==> config.mk <==
export PLATFORM = ihp-sg13g2
export DESIGN_NAME = instr_feeder
export DESIGN_NICKNAME = d
export VERILOG_FILES = /design/src/rtl/instr_feeder.sv
export SDC_FILE = /design/constraint.sdc
export NUM_CORES = 1
export LEC_CHECK = 0
export ABC_CLOCK_PERIOD_IN_PS = 1700
export BUFFER_PORTS_ARGS = -buffer_cell sg13g2_buf_2
export CAP_MARGIN = 5
export CORE_ASPECT_RATIO = 1.75
export CORE_MARGIN = 20
export CORE_UTILIZATION = 58
export CTS_CLUSTER_SIZE = 4
export DETAILED_ROUTE_END_ITERATION = 7
export GPL_ROUTABILITY_DRIVEN = 0
export PLACE_DENSITY = 0.8
export SLEW_MARGIN = 20
export SYNTH_ARGS = -nofsm -noshare
export SYNTH_HDL_FRONTEND = slang
export SYNTH_SLANG_ARGS = --single-unit
==> constraint.sdc <==
create_clock -name clk -period 1.7 [get_ports clk]
set_input_delay 0.34 -clock clk [delete_from_list [all_inputs] [get_ports clk]]
set_output_delay 0.34 -clock clk [all_outputs]
set_load 0.03 [all_outputs]
==> src/rtl/instr_feeder.sv <==
// rtl/instr_feeder.sv - program store that replays 6-bit instructions into the core, one per clock
// Optional build macro: INSTR_FEEDER_LOOP_EN (continuous wrap-around replay).
module instr_feeder #(
    parameter int DEPTH = 8
) (
    input  logic       clk,
    input  logic       rst,
    input  logic       wr_en,
    input  logic [5:0] wr_data,
    input  logic       start,
    input  logic       stop,
    input  logic       clear,
    output logic [5:0] instr,
    output logic       busy,
    output logic       done,
    output logic       full
);
    localparam int AW = $clog2(DEPTH);
    localparam int CW = AW + 1;

    typedef enum logic [1:0] {IDLE, RUN, DONE} state_t;

    state_t          state;
    logic [CW-1:0]   count;
    logic [AW-1:0]   rptr;
    logic [5:0]      mem [DEPTH];

    logic [CW-1:0]   count_m1;
    logic [AW-1:0]   last_pos;
    logic [AW-1:0]   cur_pos;
    logic            do_load;
    logic            do_write;

    assign full     = (count == CW'(DEPTH));
    assign busy     = (state == RUN);
    assign done     = (state == DONE);

    // rptr always points one past the instruction currently on instr
    assign count_m1 = count - CW'(1);
    assign last_pos = count_m1[AW-1:0];
    assign cur_pos  = rptr - AW'(1);

    assign do_load  = (state != RUN) && start && !clear && (count != '0);
    assign do_write = !rst && (state == IDLE) && wr_en && !start && !clear && !full;

    always_ff @(posedge clk) begin
        if (do_write) begin
            mem[count[AW-1:0]] <= wr_data;
        end
    end

    always_ff @(posedge clk) begin
        if (rst) begin
            state <= IDLE;
            count <= '0;
            rptr  <= '0;
            instr <= '0;
        end else begin
            case (state)
                IDLE, DONE: begin
                    if (clear) begin
                        count <= '0;
                        state <= IDLE;
                        instr <= '0;
                    end else if (do_load) begin
                        instr <= mem[0];
                        rptr  <= AW'(1);
                        state <= RUN;
                    end else if (do_write) begin
                        count <= count + CW'(1);
                    end
                end
                RUN: begin
                    if (clear) begin
                        count <= '0;
                        state <= IDLE;
                        instr <= '0;
                    end else if (stop) begin
                        state <= DONE;
                        instr <= '0;
                    end else if (cur_pos == last_pos) begin
`ifdef INSTR_FEEDER_LOOP_EN
                        instr <= mem[0];
                        rptr  <= AW'(1);
`else
                        state <= DONE;
                        instr <= '0;
`endif
                    end else begin
                        instr <= mem[rptr];
                        rptr  <= rptr + AW'(1);
                    end
                end
                default: begin
                    state <= IDLE;
                    instr <= '0;
                end
            endcase
        end
    end
endmodule

==> results of run 1 <==
[per-stage QoR]
stage                     instances  instance area [um^2]  total power [mW]
final                           357                  6810              3.52
after global routing            357                  6810              3.62
after CTS                       357                  6810              3.54
after detailed placement        326                  6340              2.36
after global placement          326                  6340              2.36
after floorplan                 307                  6210              2.31
[sequential cells by signal (all words and copies together) (netlist names), named ones only]
name and flops:
rptr 3, instr 6, mem 48, state 2
count 4
[final timing paths]
path            start         to  slack (ps)  cells after the start
max          count[1]       full         230                      5
min             clear   state[0]         200                      2
max reg2reg  state[0]  mem[1][2]         360                      6
min reg2reg  instr[0]   instr[0]         300                      2
[cells in the final DEF (no fill, tap or decap), types with 2 or more instances in the layout]
| cell type | instances |
|---|---|
| nor2_2 | 2 |
| nand2_1 | 13 |
| mux4_1 | 12 |
| buf_2 | 21 |
| xnor2_1 | 4 |
| nand2b_1 | 4 |
| dfrbpq_1 | 66 |
| a221oi_1 | 6 |
| buf_8 | 16 |
| buf_1 | 11 |
| or4_1 | 2 |
| mux2_1 | 54 |
| o21ai_1 | 11 |
| inv_1 | 27 |
| nor3_1 | 6 |
| and3_1 | 3 |
| a21oi_1 | 9 |
| tiehi | 66 |
| nor3_2 | 3 |
| nor2_1 | 3 |
| and2_1 | 2 |
| nand3_1 | 5 |
[layer usage]
metal | routed length [um] | part of all wire [%]
Metal5 | 0 | 0
Metal4 | 162 | 1.9
Metal2 | 5170 | 60
Metal3 | 3330 | 38
[cells by family after synthesis]
| family | after synthesis | synth area share [%] |
|---|---|---|
| muxes | 66 | 25.1 |
| DFF | 66 | 56.4 |
| and+or+nand+nor | 51 | 8.70 |
| AOI/OAI and AO/OA | 27 | 4.87 |
| buffers and inverters | 26 | 3.61 |
| xor gates and xnor gates | 5 | 1.27 |
| other | 1 | 0.127 |
[layout make-up]
class / count / area [um^2] / share of cell area (%)
clock buffer: 17 / 392 / 5.76
multi-input combinational: 149 / 2290 / 33.6
clock inverter: 14 / 76.2 / 1.12
sequential: 66 / 3230 / 47.5
tie: 66 / 479 / 7.03
inverter: 13 / 70.8 / 1.04
timing repair buffer: 32 / 270 / 3.97
[power breakdown]
part / switching, mW / total (mW) / internal [mW]
registers: 0.0236 / 2.19 / 2.16
clock network: 0.451 / 1.18 / 0.733
logic: 0.0710 / 0.154 / 0.0828
==> metrics.cfg, run 1 <==
[logic_synthesis]
syn-cell-area_um2=5740
synth_top_cell_area_share_pct=56.4
synth_cells=242
synth_top_cells_by_count=dfrbpq_1 (66), mux2_1 (54), inv_1 (13), nand2_1 (13), mux4_1 (12)
ys_warn_count=1
synth.most_common_cell=dfrbpq_1
seq_area_frac_synth_pct=56.4
ys_seq_elements=66
avgSynthCellArea_um2=23.7
synth_cell_types=33
yosys_most_used_dff=dfrbpq_1
synth_area_leader_cell=dfrbpq_1
synth_area_leaders=dfrbpq_1 (56%), mux2_1 (17%), mux4_1 (8.0%)

[worst_setup_path]
cp-start-kind=register
worst-path-max-fanout=8
crit_path_end_kind=output port
crit_family=buffers and inverters
worst_path_max_delay_cell=dfrbpq_1
cp_slowest_stage_delay_ps=200
crit_buf_inv=3
worstPathCellList=buf_1 > nor3_1 > nand2_1 > inv_1 > buf_2
critPathArrivalTime_ps=1130
critPathKind=reg -> out
required_ps=1360

[layout]
nFillCells=416
nets=357
drive_gt1_share_pct=12.6
syn_to_final_growth_pct=18.7
final_core_util_pct=70.8
diodes=0

[global_routing]
grt_use_metal3_pct=9.21
track_usage_pct=6.67
grtUsagemetal4_pct=0
grtUsagemetal2_pct=18.4
antenna_found_initial=0
grt_max_degree=17
grt.busiest_layer=Metal2
gr-total-overflow=0
first_global_vias=2048
grt_pass1_wl_mm=13.7

[power_and_ir_drop]
peakVddDrop_v=0.00310
power_density_nw_per_um2=518
leakage_nw=217

[timing]
worst_pin_slew_ps=297
fin_setup_tns_ps=0
holdWs_ps=199
grt_setup_unrepaired=false
maxSlewHeadroom_pct=88.1
final-hold-violation-count=0
fin_crit_ps=1470
period_share_pct=86.2
drv_fanout=1
timing_max_transition_violations_final=0
setup_viol=0
fmax_ghz=0.682
worst_slack_ps=235
finClkSkew_ps=6.54

[die]
die_area_um2=19800
core_area_um2=9620
io_pins=21
n_tap_cell=0
die_w_um=115
die_h_um=172
num_rows=34
start_util_pct=59.6

[route]
drc_errors=0
wl_per_cell_um=24.3
firstDrtPassIters=4
wirelength_mm=8.66
drt-vias-per-instance=5.72
ant_nets=0
drt_iter0_markers=138
num_vias=2041

[clock_network]
path_clk_slew_ps=30
clock-sinks=66
post-cts-setup-buffers=0
worstSkewPairLatency_ps=340
cts_tree=done
ctsResizeCount=0
ctsHoldBuffers=0
clock_path_buffers=2
ctsRootBufferMaster=buf_4
htree_levels=4
cts_buffers=17

[placement]
io_buffers=20
dp_worst_setup_slack_ps=159
dpl.hpwl_mm=6.55

[min_path]
hold_class=in -> reg

[run_status]
status=finished with violations
violations=fanout limit

[run]
maxCapViolations=0

Power figures use the tool's default switching activity.
==> run 2, diff against run 1 <==
--- a/config.mk
+++ b/config.mk
@@ -14,7 +14,7 @@
 export CTS_CLUSTER_SIZE = 4
 export DETAILED_ROUTE_END_ITERATION = 7
 export GPL_ROUTABILITY_DRIVEN = 0
-export PLACE_DENSITY = 0.8
+export PLACE_DENSITY = 0.81
 export SLEW_MARGIN = 20
 export SYNTH_ARGS = -nofsm -noshare
 export SYNTH_HDL_FRONTEND = slang
==> metrics.cfg, run 2 (synthesized netlist as in run 1, its figures left out) <==
[run_status]
status=finished with violations
violations=fanout limit

[timing]
fmax_ghz=0.686  ; +0.51%
final-hold-violation-count=0  ; unchanged
finClkSkew_ps=2.58  ; -3.96 ps
drv_fanout=1  ; unchanged
worst_slack_ps=242  ; +7.37 ps
maxSlewHeadroom_pct=87.9  ; -0.20 points
fin_crit_ps=1460  ; -7.37 ps
timing_max_transition_violations_final=0  ; unchanged
setup_viol=0  ; unchanged
worst_pin_slew_ps=302  ; +5.10 ps
grt_setup_unrepaired=false
fin_setup_tns_ps=0  ; unchanged
period_share_pct=85.8  ; -0.43 points

[layout]
diodes=0  ; unchanged
largest_reg_flops=48  ; unchanged
final_cell_mix=dfrbpq_1 (66), tiehi (66), mux2_1 (54), inv_1 (27), buf_2 (20)
seqCellArea_um2=3230  ; unchanged
drive_gt1_share_pct=12.6  ; +0.035 points
nets=356  ; -0.28%
final_core_util_pct=70.7  ; about the same
multi_input_area_um2=2290  ; unchanged
fin_area_um2=6810  ; about the same
layout.cells.non_filler=356  ; -0.28%
nFillCells=420  ; +0.96%
syn_to_final_growth_pct=18.7  ; about the same

[worst_setup_path]
cp-start-kind=register
rr_worst_depth=5  ; -1
critPathArrivalTime_ps=1120  ; about the same
reg2reg_from=state[0]
crit_path_end_kind=output port
worst-path-max-fanout=8  ; unchanged
critPathKind=reg -> out
timing.rr.end=mem[7][3]
required_ps=1360  ; about the same
regToRegSetupSlack_ps=360  ; about the same

[placement]
placed_area_um2=6340  ; about the same
io_buffers=20  ; unchanged
dpl.hpwl_mm=6.90  ; +5.3%
dp_worst_setup_slack_ps=156  ; -2.87 ps
dp_cells=325  ; -0.31%

[die]
start_util_pct=59.6  ; unchanged
num_rows=34  ; unchanged
die_area_um2=19800  ; unchanged
die_h_um=172  ; unchanged
die_w_um=115  ; unchanged
n_tap_cell=0  ; unchanged
io_pins=21  ; unchanged
core_area_um2=9620  ; unchanged

[clock_network]
clock_path_buffers=2  ; unchanged
path_clk_slew_ps=30  ; about the same
ctsHoldBuffers=0  ; unchanged
post-cts-setup-buffers=0  ; unchanged
ctsResizeCount=0  ; unchanged
worstSkewPairLatency_ps=330  ; about the same
cts_buffers=17  ; unchanged
ctsRootBufferMaster=buf_4
htree_levels=4  ; unchanged
clock-sinks=66  ; unchanged
cts_tree=done

[min_path]
hold_end=state[0]
min_path_cells=2  ; unchanged
hold_class=in -> reg
hp-start=clear

[route]
drt_iter0_markers=98  ; -29%
firstDrtPassIters=4  ; unchanged
metal2_length_mm=5.22  ; +1.0%
drt-vias-per-instance=5.91  ; +3.4%
wirelength_mm=9.07  ; +4.7%
wl_metal4_um=386  ; +140%
num_vias=2104  ; +3.1%
wl_per_cell_um=25.5  ; +5.0%
ant_nets=0  ; unchanged
wl_metal3_mm=3.46  ; +3.9%
drc_errors=0  ; unchanged

[power_and_ir_drop]
intPower_mw=2.98  ; about the same
pwr-share-seq_pct=62.0  ; about the same
p_comb_share_pct=4.5  ; about the same
power_density_nw_per_um2=518  ; +0.12%
leakage_nw=216  ; -0.52%
clkPwrFrac_pct=33.5  ; about the same
switchingPower_uw=549  ; +0.61%
netSwitchingFraction_pct=15.6  ; +0.079 points
peakVddDrop_v=0.00438  ; +41%

[global_routing]
grt_max_degree=17  ; unchanged
grt_pass1_wl_mm=14.3  ; +4.5%
gr-total-overflow=0  ; unchanged
antenna_found_initial=0  ; unchanged
first_global_vias=2169  ; +5.9%
track_usage_pct=6.89  ; +0.22 points

[run]
maxCapViolations=0  ; unchanged

## run 2: power groups by stage
stage	clock network (mW)	registers, mW	logic [mW]
2_1_floorplan	0	2.20	0.110
3_3_place_gp	0	2.21	0.149
3_5_place_dp	0	2.21	0.155
4_1_cts	1.20	2.19	0.156
5_1_grt	1.26	2.19	0.173
6_report	1.18	2.19	0.159
## run 2: cell type report
type / instances / area share, %
clock inverter: 14 / 1.12
multi-input combinational: 149 / 33.6
tie: 66 / 7.04
timing repair buffer: 31 / 3.94
clock buffer: 17 / 5.76
sequential: 66 / 47.5
inverter: 13 / 1.04
## run 2: worst max-delay path, cell delays in order, from the launching register on
cell	delay, ps
dfrbpq_1	200
buf_1	160
nor3_1	130
nand2_1	140
inv_1	50
buf_2	120
## run 2: how the worst max path moves through the flow
| stage | from | slack, ps | depth (start not counted) | endpoint |
|---|---|---|---|---|
| after global placement | clear | 180 | 7 | mem[1][3] |
| after CTS | count[1] | 240 | 5 | full |
| after detailed placement | clear | 160 | 6 | mem[7][3] |
| after floorplan | clear | 360 | 6 | mem[6][0] |
| after global routing | count[1] | 160 | 5 | full |
| final | count[1] | 240 | 5 | full |
## run 2: stage by stage
| stage | hold WS, ps | total power [mW] |
|---|---|---|
| after floorplan | 291 | 2.31 |
| after global placement | 292 | 2.35 |
| after detailed placement | 299 | 2.36 |
| after CTS | 184 | 3.54 |
| after global routing | 182 | 3.62 |
| final | 200 | 3.53 |
## run 2: routing by layer
| layer | GRT usage, % | share of wire [%] | up-vias |
|---|---|---|---|
| Metal5 | 0 | 0 | - |
| Metal1 | - | - | 1092 |
| Metal4 | 0.265 | 4.3 | 0 |
| Metal3 | 9.63 | 38 | 56 |
| Metal2 | 18.7 | 58 | 956 |
==> run 3, diff against run 2 <==
--- a/config.mk
+++ b/config.mk
@@ -11,6 +11,7 @@
 export CORE_ASPECT_RATIO = 1.75
 export CORE_MARGIN = 20
 export CORE_UTILIZATION = 58
+export CTS_BUF_LIST = sg13g2_buf_4
 export CTS_CLUSTER_SIZE = 4
 export DETAILED_ROUTE_END_ITERATION = 7
 export GPL_ROUTABILITY_DRIVEN = 0
==> metrics.cfg, run 3 (synthesized netlist as in run 1, its figures left out) <==
[route]
wl_metal3_mm=3.38  ; -2.3%
num_vias=2080  ; -1.1%
drc_errors=0  ; unchanged
ant_nets=0  ; unchanged
wl_metal4_um=391  ; +1.3%
wirelength_mm=8.99  ; -0.83%
firstDrtPassIters=4  ; unchanged
wl_per_cell_um=25.3  ; -0.83%
drt-vias-per-instance=5.84  ; -1.1%
metal2_length_mm=5.22  ; about the same
drt_iter0_markers=110  ; +12%

[timing]
period_share_pct=83.2  ; -2.5 points
fmax_ghz=0.707  ; +3.0%
fin_setup_tns_ps=0  ; unchanged
timing_max_transition_violations_final=0  ; unchanged
drv_fanout=1  ; unchanged
worst_pin_slew_ps=294  ; -8.26 ps
finClkSkew_ps=4.58  ; +2.00 ps
final-hold-violation-count=0  ; unchanged
fin_crit_ps=1410  ; -43.1 ps
maxSlewHeadroom_pct=88.3  ; +0.33 points
grt_setup_unrepaired=false
worst_slack_ps=285  ; +43.1 ps
setup_viol=0  ; unchanged

[layout]
largest_reg_flops=48  ; unchanged
diodes=0  ; unchanged
nets=356  ; unchanged
syn_to_final_growth_pct=16.2
drive_gt1_share_pct=12.6  ; unchanged
final_core_util_pct=69.2  ; -1.5 points
fin_area_um2=6660  ; -2.1%
final_cell_mix=dfrbpq_1 (66), tiehi (66), mux2_1 (54), inv_1 (27), buf_2 (20)

[clock_network]
ctsResizeCount=0  ; unchanged
cts_buffers=17  ; unchanged
htree_levels=4  ; unchanged
clock-sinks=66  ; unchanged
clock_path_buffers=2  ; unchanged
cts_tree=done
path_clk_slew_ps=40  ; about the same
worstSkewPairLatency_ps=280  ; -50 ps
ctsHoldBuffers=0  ; unchanged
ctsRootBufferMaster=buf_4
post-cts-setup-buffers=0  ; unchanged

[min_path]
hold_class=in -> reg
hp-start=clear

[worst_setup_path]
worst-path-max-fanout=8  ; unchanged
crit_path_end_kind=output port
critPathArrivalTime_ps=1070  ; -50 ps
crit_start=count[1]
required_ps=1360  ; about the same
cp-start-kind=register
reg2reg_from=state[0]
critPathKind=reg -> out
regToRegSetupSlack_ps=350  ; about the same

[global_routing]
antenna_found_initial=0  ; unchanged
grt_max_degree=17  ; unchanged
first_global_vias=2165  ; -0.18%
track_usage_pct=6.92  ; +0.027 points
gr-total-overflow=0  ; unchanged
grt_pass1_wl_mm=14.4  ; +0.45%

[die]
n_tap_cell=0  ; unchanged
die_h_um=172  ; unchanged
num_rows=34  ; unchanged
start_util_pct=59.6  ; unchanged
io_pins=21  ; unchanged
die_area_um2=19800  ; unchanged
core_area_um2=9620  ; unchanged
die_w_um=115  ; unchanged

[placement]
dpl.hpwl_mm=6.90  ; unchanged
dp_worst_setup_slack_ps=156  ; unchanged
placed_area_um2=6340  ; unchanged
io_buffers=20  ; unchanged

[run_status]
status=finished with violations
violations=fanout limit

[run]
maxCapViolations=0  ; unchanged

[power_and_ir_drop]
power.total_mw=3.11  ; -12%
peakVddDrop_v=0.00373  ; -15%
leakage_nw=219  ; +1.2%
power_density_nw_per_um2=466  ; -10%

## run 3: cell count changes in the layout (fill, tap and decap cells not counted)
cell | previous run | this run
buf_8 | 16 | 0
buf_4 | 2 | 18
## run 3: where the power goes
group | total (mW) | internal, mW | switching, mW
Sequential | 2.18 | 2.16 | 0.0239
Combinational | 0.158 | 0.0829 | 0.0748
Clock | 0.768 | 0.388 | 0.380
## run 3: path summary, 6_finish.rpt
path	to	depth (start not counted)
worst max-delay path	full	5
worst min-delay path	state[0]	2
worst max register to register	mem[3][2]	6
worst min register to register	instr[0]	2
## run 3: metrics by stage
stage / instances / hold slack [ps]
floorplan: 307 / 291
global placement: 325 / 292
detailed placement: 325 / 299
CTS: 356 / 230
global route: 356 / 224
finish: 356 / 249
## run 3: routing by layer
metal	vias up	part of all wire [%]	global-route usage (%)
Metal1	1098	-	-
Metal2	923	58	19.0
Metal3	59	38	9.48
Metal4	0	4.3	0.265
Metal5	-	0	0
## run 3: cell type report
cell class	instances	area (um^2)
Tie cell	66	479
Clock inverter	14	76.2
Clock buffer	17	247
Multi-Input combinational cell	149	2290
Sequential cell	66	3230
Inverter	13	70.8
Timing Repair Buffer	31	269
Fill cell	437	2960
## run 3: worst max-delay path, cell delays in order, from the launching register on
cell and delay, ps:
dfrbpq_1 200, buf_1 160, nor3_1 130, nand2_1 140, inv_1 50, buf_2 120
